`src/rtl/combo_lock_n_if.sv`:
```
// Keypad/display bundle for the combination lock.
// master: drives digit_in/enter/clear; slave: drives hex_out/unlocked/locked_out.
interface combo_lock_n_if;
  logic [3:0]  digit_in;
  logic        enter;
  logic        clear;
  logic [41:0] hex_out;
  logic        unlocked;
  logic        locked_out;

  modport master (
    output digit_in, enter, clear,
    input  hex_out, unlocked, locked_out
  );

  modport slave (
    input  digit_in, enter, clear,
    output hex_out, unlocked, locked_out
  );
endinterface

```
`src/rtl/combo_lock_n.sv`:
```
// Digit-entry combination lock with 6-digit 7-segment status display.
// Ports: clock, reset (async active-low), bus (combo_lock_n_if.slave).
// Optional lockout after MAX_TRIES failures: define COMBO_LOCK_LOCKOUT_EN.
module combo_lock_n #(
  parameter int                      NUM_DIGITS = 6,
  parameter logic [4*NUM_DIGITS-1:0] CODE       = 24'h392017,
  parameter int                      MAX_TRIES  = 3
) (
  input logic           clock,
  input logic           reset,
  combo_lock_n_if.slave bus
);

`ifdef COMBO_LOCK_LOCKOUT_EN
  localparam bit LOCK_EN = 1'b1;
`else
  localparam bit LOCK_EN = 1'b0;
`endif

  localparam logic [2:0] LAST = 3'(NUM_DIGITS - 1);

  localparam logic [6:0] SEG_O   = 7'b1000000;
  localparam logic [6:0] SEG_P   = 7'b0001100;
  localparam logic [6:0] SEG_E   = 7'b0000110;
  localparam logic [6:0] SEG_N   = 7'b0101011;
  localparam logic [6:0] SEG_C   = 7'b1000110;
  localparam logic [6:0] SEG_L   = 7'b1000111;
  localparam logic [6:0] SEG_S   = 7'b0010010;
  localparam logic [6:0] SEG_D   = 7'b0100001;
  localparam logic [6:0] SEG_OFF = 7'b1111111;

  typedef enum logic [1:0] {
    S_ENTRY,
    S_OPEN,
    S_CLOSED,
    S_LOCKED
  } state_e;

  state_e     state_q, state_d;
  logic [2:0] cnt_q, cnt_d;
  logic       mis_q, mis_d;
  logic [3:0] fail_q, fail_d;
  // last_q[4] marks a digit as shown; clear means blank.
  logic [4:0] last_q, last_d;

  logic [4*NUM_DIGITS-1:0] code_sh;
  logic [3:0]              exp_nib;
  logic                    bad;
  logic [3:0]              fail_inc;
  logic                    lock_hit;

  function automatic logic [6:0] seg_dig(input logic [3:0] d);
    logic [6:0] s;
    unique case (d)
      4'd0:    s = 7'b1000000;
      4'd1:    s = 7'b1111001;
      4'd2:    s = 7'b0100100;
      4'd3:    s = 7'b0110000;
      4'd4:    s = 7'b0011001;
      4'd5:    s = 7'b0010010;
      4'd6:    s = 7'b0000010;
      4'd7:    s = 7'b1111000;
      4'd8:    s = 7'b0000000;
      4'd9:    s = 7'b0010000;
      default: s = SEG_E;
    endcase
    return s;
  endfunction

  always_ff @(posedge clock or negedge reset) begin
    if (!reset) begin
      state_q <= S_ENTRY;
      cnt_q   <= 3'd0;
      mis_q   <= 1'b0;
      fail_q  <= 4'd0;
      last_q  <= 5'd0;
    end else begin
      state_q <= state_d;
      cnt_q   <= cnt_d;
      mis_q   <= mis_d;
      fail_q  <= fail_d;
      last_q  <= last_d;
    end
  end

  always_comb begin
    // First entered digit sits in the top nibble.
    code_sh  = CODE >> (4 * (NUM_DIGITS - 1 - int'(cnt_q)));
    exp_nib  = code_sh[3:0];
    bad      = (bus.digit_in > 4'd9) || (bus.digit_in != exp_nib);
    fail_inc = (fail_q == 4'hF) ? fail_q : fail_q + 4'd1;
    lock_hit = LOCK_EN && (fail_inc >= 4'(MAX_TRIES));
  end

  always_comb begin
    state_d = state_q;
    cnt_d   = cnt_q;
    mis_d   = mis_q;
    fail_d  = fail_q;
    last_d  = last_q;
    unique case (state_q)
      S_ENTRY: begin
        if (bus.clear) begin
          cnt_d  = 3'd0;
          mis_d  = 1'b0;
          last_d = 5'd0;
        end else if (bus.enter) begin
          last_d = {1'b1, bus.digit_in};
          if (cnt_q == LAST) begin
            cnt_d = 3'd0;
            mis_d = 1'b0;
            if (!(mis_q || bad)) begin
              state_d = S_OPEN;
              fail_d  = 4'd0;
            end else begin
              fail_d  = fail_inc;
              state_d = lock_hit ? S_LOCKED : S_CLOSED;
            end
          end else begin
            cnt_d = cnt_q + 3'd1;
            mis_d = mis_q | bad;
          end
        end
      end
      S_OPEN, S_CLOSED: begin
        if (bus.clear) begin
          state_d = S_ENTRY;
          last_d  = 5'd0;
        end
      end
      S_LOCKED: begin
        state_d = S_LOCKED;
      end
      default: state_d = S_ENTRY;
    endcase
  end

  always_comb begin
    bus.hex_out = {42{1'b1}};
    unique case (state_q)
      S_ENTRY: begin
        if (last_q[4]) begin
          bus.hex_out[6:0] = seg_dig(last_q[3:0]);
        end
      end
      S_OPEN: begin
        bus.hex_out[27:0] = {SEG_O, SEG_P, SEG_E, SEG_N};
      end
      S_CLOSED: begin
        bus.hex_out = {SEG_C, SEG_L, SEG_O, SEG_S, SEG_E, SEG_D};
      end
      S_LOCKED: begin
        bus.hex_out[27:0] = {SEG_L, SEG_O, SEG_C, SEG_D};
      end
      default: bus.hex_out = {42{1'b1}};
    endcase
  end

  assign bus.unlocked = (state_q == S_OPEN);

`ifdef COMBO_LOCK_LOCKOUT_EN
  assign bus.locked_out = (state_q == S_LOCKED);
`else
  assign bus.locked_out = 1'b0;
`endif

  logic unused_off;
  assign unused_off = ^SEG_OFF;

endmodule

```
`src/flat_wrapper.sv`:
```
// flat-port wrapper written by rule: the top's interface ports become plain ports
module combo_lock_n_flat 
#(
  parameter int                      NUM_DIGITS = 6,
  parameter logic [4*NUM_DIGITS-1:0] CODE       = 24'h392017,
  parameter int                      MAX_TRIES  = 3
)
  (clock, reset, bus_digit_in, bus_enter, bus_clear, bus_hex_out, bus_unlocked, bus_locked_out);
  combo_lock_n_if bus_i ();
  input logic clock;
  input logic reset;
  input wire logic [$bits(bus_i.digit_in)-1:0] bus_digit_in;
  input wire logic [$bits(bus_i.enter)-1:0] bus_enter;
  input wire logic [$bits(bus_i.clear)-1:0] bus_clear;
  output wire logic [$bits(bus_i.hex_out)-1:0] bus_hex_out;
  output wire logic [$bits(bus_i.unlocked)-1:0] bus_unlocked;
  output wire logic [$bits(bus_i.locked_out)-1:0] bus_locked_out;
  assign bus_i.digit_in = bus_digit_in;
  assign bus_i.enter = bus_enter;
  assign bus_i.clear = bus_clear;
  assign bus_hex_out = bus_i.hex_out;
  assign bus_unlocked = bus_i.unlocked;
  assign bus_locked_out = bus_i.locked_out;
  combo_lock_n #(.NUM_DIGITS(NUM_DIGITS), .CODE(CODE), .MAX_TRIES(MAX_TRIES)) u_core (.clock(clock), .reset(reset), .bus(bus_i));
endmodule
```
`config.mk`:
```
export PLATFORM = asap7
export DESIGN_NAME = combo_lock_n_flat
export DESIGN_NICKNAME = d
export VERILOG_FILES = /design/src/rtl/combo_lock_n_if.sv /design/src/rtl/combo_lock_n.sv /design/src/flat_wrapper.sv
export SDC_FILE = /design/constraint.sdc
export NUM_CORES = 1
export LEC_CHECK = 0
export BUFFER_PORTS_ARGS = -buffer_cell BUFx2_ASAP7_75t_R
export CAP_MARGIN = 30
export CORE_UTILIZATION = 44
export CORNER = BC
export CTS_BUF_LIST = BUFx16f_ASAP7_75t_R
export CTS_CLUSTER_SIZE = 14
export DETAILED_ROUTE_END_ITERATION = 10
export PLACE_DENSITY = 0.8
export SYNTH_ARGS = -nofsm -noshare
export SYNTH_HDL_FRONTEND = slang
export SYNTH_SLANG_ARGS = --single-unit
```
`constraint.sdc`:
```
# times in ps, capacitances in fF
create_clock -name clock -period 440 [get_ports clock]
set_input_delay 22 -clock clock [delete_from_list [all_inputs] [get_ports clock]]
set_output_delay 22 -clock clock [all_outputs]
set_load 5 [all_outputs]
```
==> impl_results.md, run 1 <==
- Status: complete, no violations
- # DRC: 0
- Placer Congestion: roughly 0.48
- Detailed Route WL: between 200 and 300 µm
- Area leader, netlist: DFFASRHQNx1
- Min-Delay Path Class: in -> async
- Critical path, cell by cell: INVx1 -> AND3x1 -> AO21x1 -> AO21x1 -> AND2x2 -> BUFx2
- WL M4: roughly 32 µm
- Hpwl dp: around 240 µm
- Worst slack at placement: approximately 260 ps
- CTS Sinks: 11
- Area grow syn2layout: 23.75%
- Via-per-instance ratio: about 5.6
- Critical path peak fanout: 8
- Post-synth top area share: 0.2854
- Clock Latency Late Sink: ~27 ps
- Worst setup EP type: output pin
- Xor/xnor cell area share of the yosys netlist: 0.04391
- N_diodes: 0
- Min Tclk post-route: ~210 ps
- Post-CTS Setup Inserts: 0
- CTS Hold Bufs: 1
- DR iter-0 viols: 9
- Slowest-stage cell, CP: DFFASRHQNx1
- Max layer used: M5
- Ys flop type: DFFASRHQNx1
- Hold Vio Cnt, Final: 0
- Num CTS Buffers: 3
- Register area share after synthesis: 0.2854
- Unrepaired setup endpoints after global routing: no
- WHS: slightly below 8 ps
- Die area: 60.25 µm²
- Complex-gate fraction of the synthesized area: 0.2216
- Global-route wire length before repair: 458 µm
- Fillers: 179
- Cell Pwr Density: 8100 mW/mm²
- CTS tree: built
- Proportion of layout cells with a drive suffix above 1: 0.4410
- Final WS setup: between 200 and 250 ps
- Critical Path Most Common Cell: AO21x1
- Yosys cell types: 31
- Routed length on M2: about 80 µm
- Final Power: between 100 and 150 µW
- Port Buf Inserts: 40
- Placed Area: ~17 µm²
- CP Launch Type: flop
- Max VDD drop: between 0.005 and 0.006 V
- Critical path class: reg -> out
- Critical path's largest stage delay: 60 ps
- Adder-cell share of the synthesized area: 0.008982
- Via count: between 1000 and 1500
- Initial core utilization: 0.4501
- Max-cap violations: 0
- DR WL M3: between 100 and 150 µm
- Avg Cell Area, Syn: between 0.1 and 0.15 µm²
- Final instance area: about 18 µm²
- Largest family of logic cells by synthesized area: buffers and inverters
- Clk buf depth: 2
- Antenna viol nets, final: 0
- Clk_skew: between 1 and 1.5 ps
- Die H: ~7.8 µm
- First-pass DRT Iterations: 3
- Synth top area cells: DFFASRHQNx1 29%, BUFx2 17%, AO21x1 11%
- GRT overflow: 0
- Clock slew at reported path FFs: 6 ps
- H-tree levels: 1
- Post-CTS resize count: 0
- Slew Limit Fails: 0
- Cell Area, Synth: ~15 µm²
- Simple-gate share of the synthesized area: 0.1966
- Core ar.: 32.46 µm²
- Tot GR Track Use: 0.05930
- Crit share post-route: 0.4804
- Cells after Synth: 131
- Yosys reg bits: 11
- Nets: between 150 and 200
- Critical path required time: 418 ps
- Number of global-route vias before repair: 1100
- Final setup viols: 0
- Warnings, synthesis: 1
- Async SR Flop Fraction: 1.000
- Die extent in x: 7.762 µm
- IO Count: 52
- Largest net degree at the start of global routing: 14
- Leakage Power: 0.01138 µW
- Critical Path AT: approximately 190 ps
- Worst slew margin: 0.7752
- Setup TNS: 0 ps
- Slew @ Worst Pin: 71.93 ps
- Drt wl/cell: roughly 1.4 µm
- Std cell rows: 21
- Fmax: approximately 4700 MHz
- CTS Root Cell: BUFx16f
-- logic make-up after synthesis --
family	count (synthesis)
buffers and inverters	52
xor gates and xnor gates	4
AOI/OAI and AO/OA	32
DFF	11
other	2
and+or+nand+nor	29
adders and majority gates	1
-- area by class of cell --
class                   instances  area (µm²)  share of cell area
inverters                      17      0.8456             0.04677
multi-input cells              66       6.882              0.3806
repair buffers                 41       2.989              0.1653
tie cells                      22      0.9623             0.05323
clock buffers                   3      0.9623             0.05323
well taps                      42       1.225             0.06774
clock inverters                 1     0.04374            0.002419
flip-flops and latches         11       4.170              0.2306
-- layer usage --
| layer | up-vias | track usage |
|---|---|---|
| M7 | - | 0 |
| M6 | 0 | 0 |
| M5 | 0 | 0.03779 |
| M4 | 35 | 0.02171 |
| M3 | 91 | 0.1282 |
| M2 | 573 | 0.1030 |
| M1 | 438 | - |
-- synthesized netlist by cell type (2+ instances only) --
master / instances
OR4x1: 2
DFFASRHQNx1: 11
AO22x1: 4
XNOR2x2: 2
AO32x1: 2
INVx2: 3
NAND2x1: 6
OA21x2: 3
INVx1: 13
OR2x2: 3
NOR2x1: 2
OR3x2: 2
XOR2x2: 2
AND3x1: 3
BUFx2: 34
AND4x2: 2
AND2x2: 5
AO21x1: 18
AOI21x1: 2
-- critical path, delay by kind of cell, from the launching register on --
kind / cells / cell delay (ps)
simple gates: 2 / 34
compound gates: 2 / 25
buf+inv: 2 / 41
flops: 1 / 60
-- final timing paths --
check / startpoint / to / slack (ps) / cells past startpoint
setup reg to reg: u_core.state_q[0]$_DFFE_PN0P_ / u_core.cnt_q[2]$_DFFE_PN0P_ / 260 / 5
max in group asynchronous: reset / u_core.last_q[0]$_DFFE_PN0P_ / 422 / 2
hold reg to reg: u_core.mis_q$_DFFE_PN0P_ / u_core.mis_q$_DFFE_PN0P_ / 48 / 2
min in group clock: bus_digit_in[0] / u_core.last_q[0]$_DFFE_PN0P_ / 13 / 2
hold / removal: reset / u_core.cnt_q[2]$_DFFE_PN0P_ / 8 / 2
setup / recovery: u_core.last_q[2]$_DFFE_PN0P_ / bus_hex_out[3] / 229 / 6
-- report_power, final --
part	switching [µW]	internal [µW]	leakage [µW]	total (µW)
Sequential	3.65	27.1	0.00116	30.8
Clock	18.1	62.5	0.000995	80.6
Combinational	19.8	15.2	0.00923	35.1
Total	41.5	105	0.0114	146
-- flip-flops by register name (all words and copies together), names as in the netlist --
register	flops
u_core.mis_q	1
u_core.last_q	5
u_core.cnt_q	3
u_core.state_q	2
-- metrics by stage --
step                      utilization  cells
after detailed placement       0.5238    198
after floorplan                     -    151
after global routing           0.5571    203
after CTS                      0.5571    203
after global placement         0.5238    198
final                          0.5571    203
-- placed cells by master, fill, tap and decap left out, types with 3 or more instances in the layout --
master / n
AND2x2: 5
INVx1: 14
INVx2: 3
AND3x1: 3
DFFASRHQNx1: 11
BUFx2: 41
BUFx16f: 3
AO21x1: 18
AO22x1: 4
OR2x2: 3
NAND2x1: 6
TIEHIx1: 21
OA21x2: 3
Power figures use the tool's default switching activity.
==> inputs of run 2 (changes only) <==
--- a/config.mk
+++ b/config.mk
@@ -7,12 +7,12 @@
 export LEC_CHECK = 0
 export BUFFER_PORTS_ARGS = -buffer_cell BUFx2_ASAP7_75t_R
 export CAP_MARGIN = 30
-export CORE_UTILIZATION = 44
+export CORE_UTILIZATION = 43
 export CORNER = BC
 export CTS_BUF_LIST = BUFx16f_ASAP7_75t_R
 export CTS_CLUSTER_SIZE = 14
 export DETAILED_ROUTE_END_ITERATION = 10
-export PLACE_DENSITY = 0.8
+export PLACE_DENSITY = 0.82
 export SYNTH_ARGS = -nofsm -noshare
 export SYNTH_HDL_FRONTEND = slang
 export SYNTH_SLANG_ARGS = --single-unit
==> constraint.sdc (replaced) <==
# times in ps, capacitances in fF
create_clock -name clock -period 180 [get_ports clock]
set_input_delay 9 -clock clock [delete_from_list [all_inputs] [get_ports clock]]
set_output_delay 9 -clock clock [all_outputs]
set_load 5 [all_outputs]
==> run 2 against run 1 <==
  * The flow now finishes with violations (negative setup slack)
  * Largest cell class unchanged
  * Wire length up 3.8%
  * Utilization up 3.6 points
  * Non-clock buffer count up 13
  * Via count up 5.7%
  * Critical path type unchanged
  * Die area up 1.7%
==> impl_results.md, run 2 (same netlist as run 1, synthesis figures left out) <==
- Status: finished, violations left
- Failing checks: negative setup slack
- CP delay by family, top: flip-flops
- Slew Limit Fails: 0 (unchanged)
- Die H: 7.828 µm (+0.85%)
- Leakage Power: 0.01316 µW (+16%)
- Critical path's largest stage delay: 52 ps (-8 ps)
- Clk_skew: 0.7985 ps (-0.3626 ps)
- DR iter-0 viols: 5 (-4)
- Initial core utilization: 0.4459 (-0.004204)
- WHS: 1.353 ps (-6.466 ps)
- R2r setup slk: 17 ps (-243 ps)
- Number of global-route vias before repair: 1206 (+9.6%)
- CTS tree: built
- Global-route wire length before repair: 482 µm (+5.2%)
- Max-cap violations: 0 (unchanged)
- Critical path required time: 171 ps (-247 ps)
- Slew @ Worst Pin: 48.89 ps (-23.04 ps)
- IO Count: 52 (unchanged)
- DR WL M3: 150 µm (+3.4%)
- Placed Area: 17.26 µm² (+1.5%)
- Proportion of layout cells with a drive suffix above 1: 0.4885 (+0.04751)
- Hold Vio Cnt, Final: 0 (unchanged)
- Area of the multi-input gates: 6.882 µm² (unchanged)
- CTS Sinks: 11 (unchanged)
- Largest net degree at the start of global routing: 14 (unchanged)
- CP Launch Type: flop
- Biggest regs: u_core.last_q: 5 flops, u_core.cnt_q: 3 flops, u_core.state_q: 2 flops
- Cell Pwr Density: 19050 mW/mm² (+140%)
- Final WS setup: -0.6255 ps (-229.3 ps)
- Drt wl/cell: 1.375 µm (-2.4%)
- Placed cells: 201 (+1.5%)
- Fillers: 184 (+2.8%)
- Final Non-Filler Cells: 216 (+6.4%)
- Max VDD drop: 0.01140 V (+120%)
- Critical path class: reg -> out
- Final setup viols: 1 (+1)
- Final instance area: 19.44 µm² (+7.5%)
- Worst slew margin: 0.8472 (+0.07201)
- Num CTS Buffers: 3 (unchanged)
- Nets: 183 (+7.6%)
- Detailed Route WL: 297 µm (+3.8%)
- Min-Delay Path Class: in -> reg
- Routed length on M2: 82 µm (+1.2%)
- Tot GR Track Use: 0.06158 (+0.002277)
- Worst setup EP type: output pin
- CTS Root Cell: BUFx16f
- WL M4: 36 µm (+13%)
- N_diodes: 0 (unchanged)
- GRT overflow: 0 (unchanged)
- Area grow syn2layout: 33.04%
- Clk buf depth: 2 (unchanged)
- Crit share post-route: 1.003
- Register area: 4.170 µm² (unchanged)
- Die extent in x: 7.828 µm (+0.85%)
- Unrepaired setup endpoints after global routing: yes
- Most frequent cells in the layout: 39 x BUFx2, 21 x TIEHIx1, 18 x AO21x1
- Critical path peak fanout: 5 (-3)
- Critical Path AT: 172 ps (-18 ps)
- First-pass DRT Iterations: 2 (-1)
- Die area: 61.28 µm² (+1.7%)
- Top reg by flops: u_core.last_q
- Commonest non-fill, non-tap cell in the layout: BUFx2
- Clock slew at reported path FFs: 6 ps (about the same)
- Buf/Inv on CP: 2 (unchanged)
- Max reg flops: 5 (unchanged)
- Hpwl dp: 243.7 µm (+1.5%)
- # DRC: 0 (unchanged)
- Critical path, cell by cell: BUFx3 -> XOR2x2 -> AND3x1 -> OR2x2 -> BUFx6f
- Via-per-instance ratio: 5.565 (-0.65%)
- Fmax: 5536 MHz
- Core ar.: 32.76 µm² (+0.94%)
- Port Buf Inserts: 40 (unchanged)
- Std cell rows: 21 (unchanged)
- Slowest-stage cell, CP: DFFASRHQNx1
- Via count: 1202 (+5.7%)
- Min Tclk post-route: roughly 180 ps
- H-tree levels: 1 (unchanged)
- Placer Congestion: 0.4782 (-0.99%)
- Clock Latency Late Sink: 27 ps (about the same)
- Antenna viol nets, final: 0 (unchanged)
-- run 2: cell types whose count changed in the layout (fill, tap and decap cells not counted), sizes merged --
| cell | previous run | this run |
|---|---|---|
| BUF | 44 | 57 |
-- run 2: where the power goes --
group	internal [µW]	switching [µW]	total (µW)	leakage [µW]
Sequential	66.3	7.15	73.5	0.00116
Combinational	46.9	52.8	99.7	0.0110
Clock	153	44.3	197	0.000995
-- run 2: path summary, 6_finish.rpt --
| check | cells past startpoint | to | startpoint |
|---|---|---|---|
| min | 2 | u_core.last_q[1]$_DFFE_PN0P_ | bus_digit_in[1] |
| max reg2reg | 5 | u_core.mis_q$_DFFE_PN0P_ | u_core.cnt_q[2]$_DFFE_PN0P_ |
| max | 5 | bus_hex_out[0] | u_core.last_q[2]$_DFFE_PN0P_ |
| min reg2reg | 2 | u_core.mis_q$_DFFE_PN0P_ | u_core.mis_q$_DFFE_PN0P_ |
| min in group asynchronous | 3 | u_core.cnt_q[0]$_DFFE_PN0P_ | reset |
| max in group asynchronous | 3 | u_core.state_q[0]$_DFFE_PN0P_ | reset |
-- run 2: timing repair --
item	4_1_cts	5_1_grt
hold endpoints to repair	14	0
resized for setup	4	7
setup buffers	5	1
hold buffers	5	0
setup endpoints to repair	4	6
pin swaps	2	0
-- run 2: area by class of cell --
cell class | count | share of cell area
clock buffers | 3 | 0.04951
clock inverters | 1 | 0.002251
inverters | 17 | 0.04426
multi-input cells | 66 | 0.3541
flip-flops and latches | 11 | 0.2146
well taps | 42 | 0.06302
tie cells | 22 | 0.04951
repair buffers | 54 | 0.2228
-- run 2: worst register-to-register path: stages, from the launching register on --
cell and delay (ps):
DFFASRHQNx1 54, INVx2 12, OR5x1 34, OA21x2 14, AO21x2 20, AO32x1 24
-- run 2: metal layers --
metal | part of all wire | vias to the layer above | global-route usage
M6 | 0 | 0 | 0
M7 | 0 | - | 0
M3 | 0.51 | 91 | 0.1333
M4 | 0.12 | 38 | 0.02708
M2 | 0.28 | 609 | 0.09962
M5 | 0.091 | 0 | 0.04323
M1 | - | 464 | -
-- run 2: through the flow --
step	total power (µW)	setup slack [ps]	setup TNS [ps]	utilization
after CTS	367.5	-0.5037	-0.7770	0.5866
final	370.3	-0.6255	-0.6255	0.5932
after floorplan	149.9	-5.393	-10.06	-
after global routing	379.4	-4.288	-5.621	0.5932
after detailed placement	161.7	19.41	0	0.5269
after global placement	160.1	21.61	0	0.5269
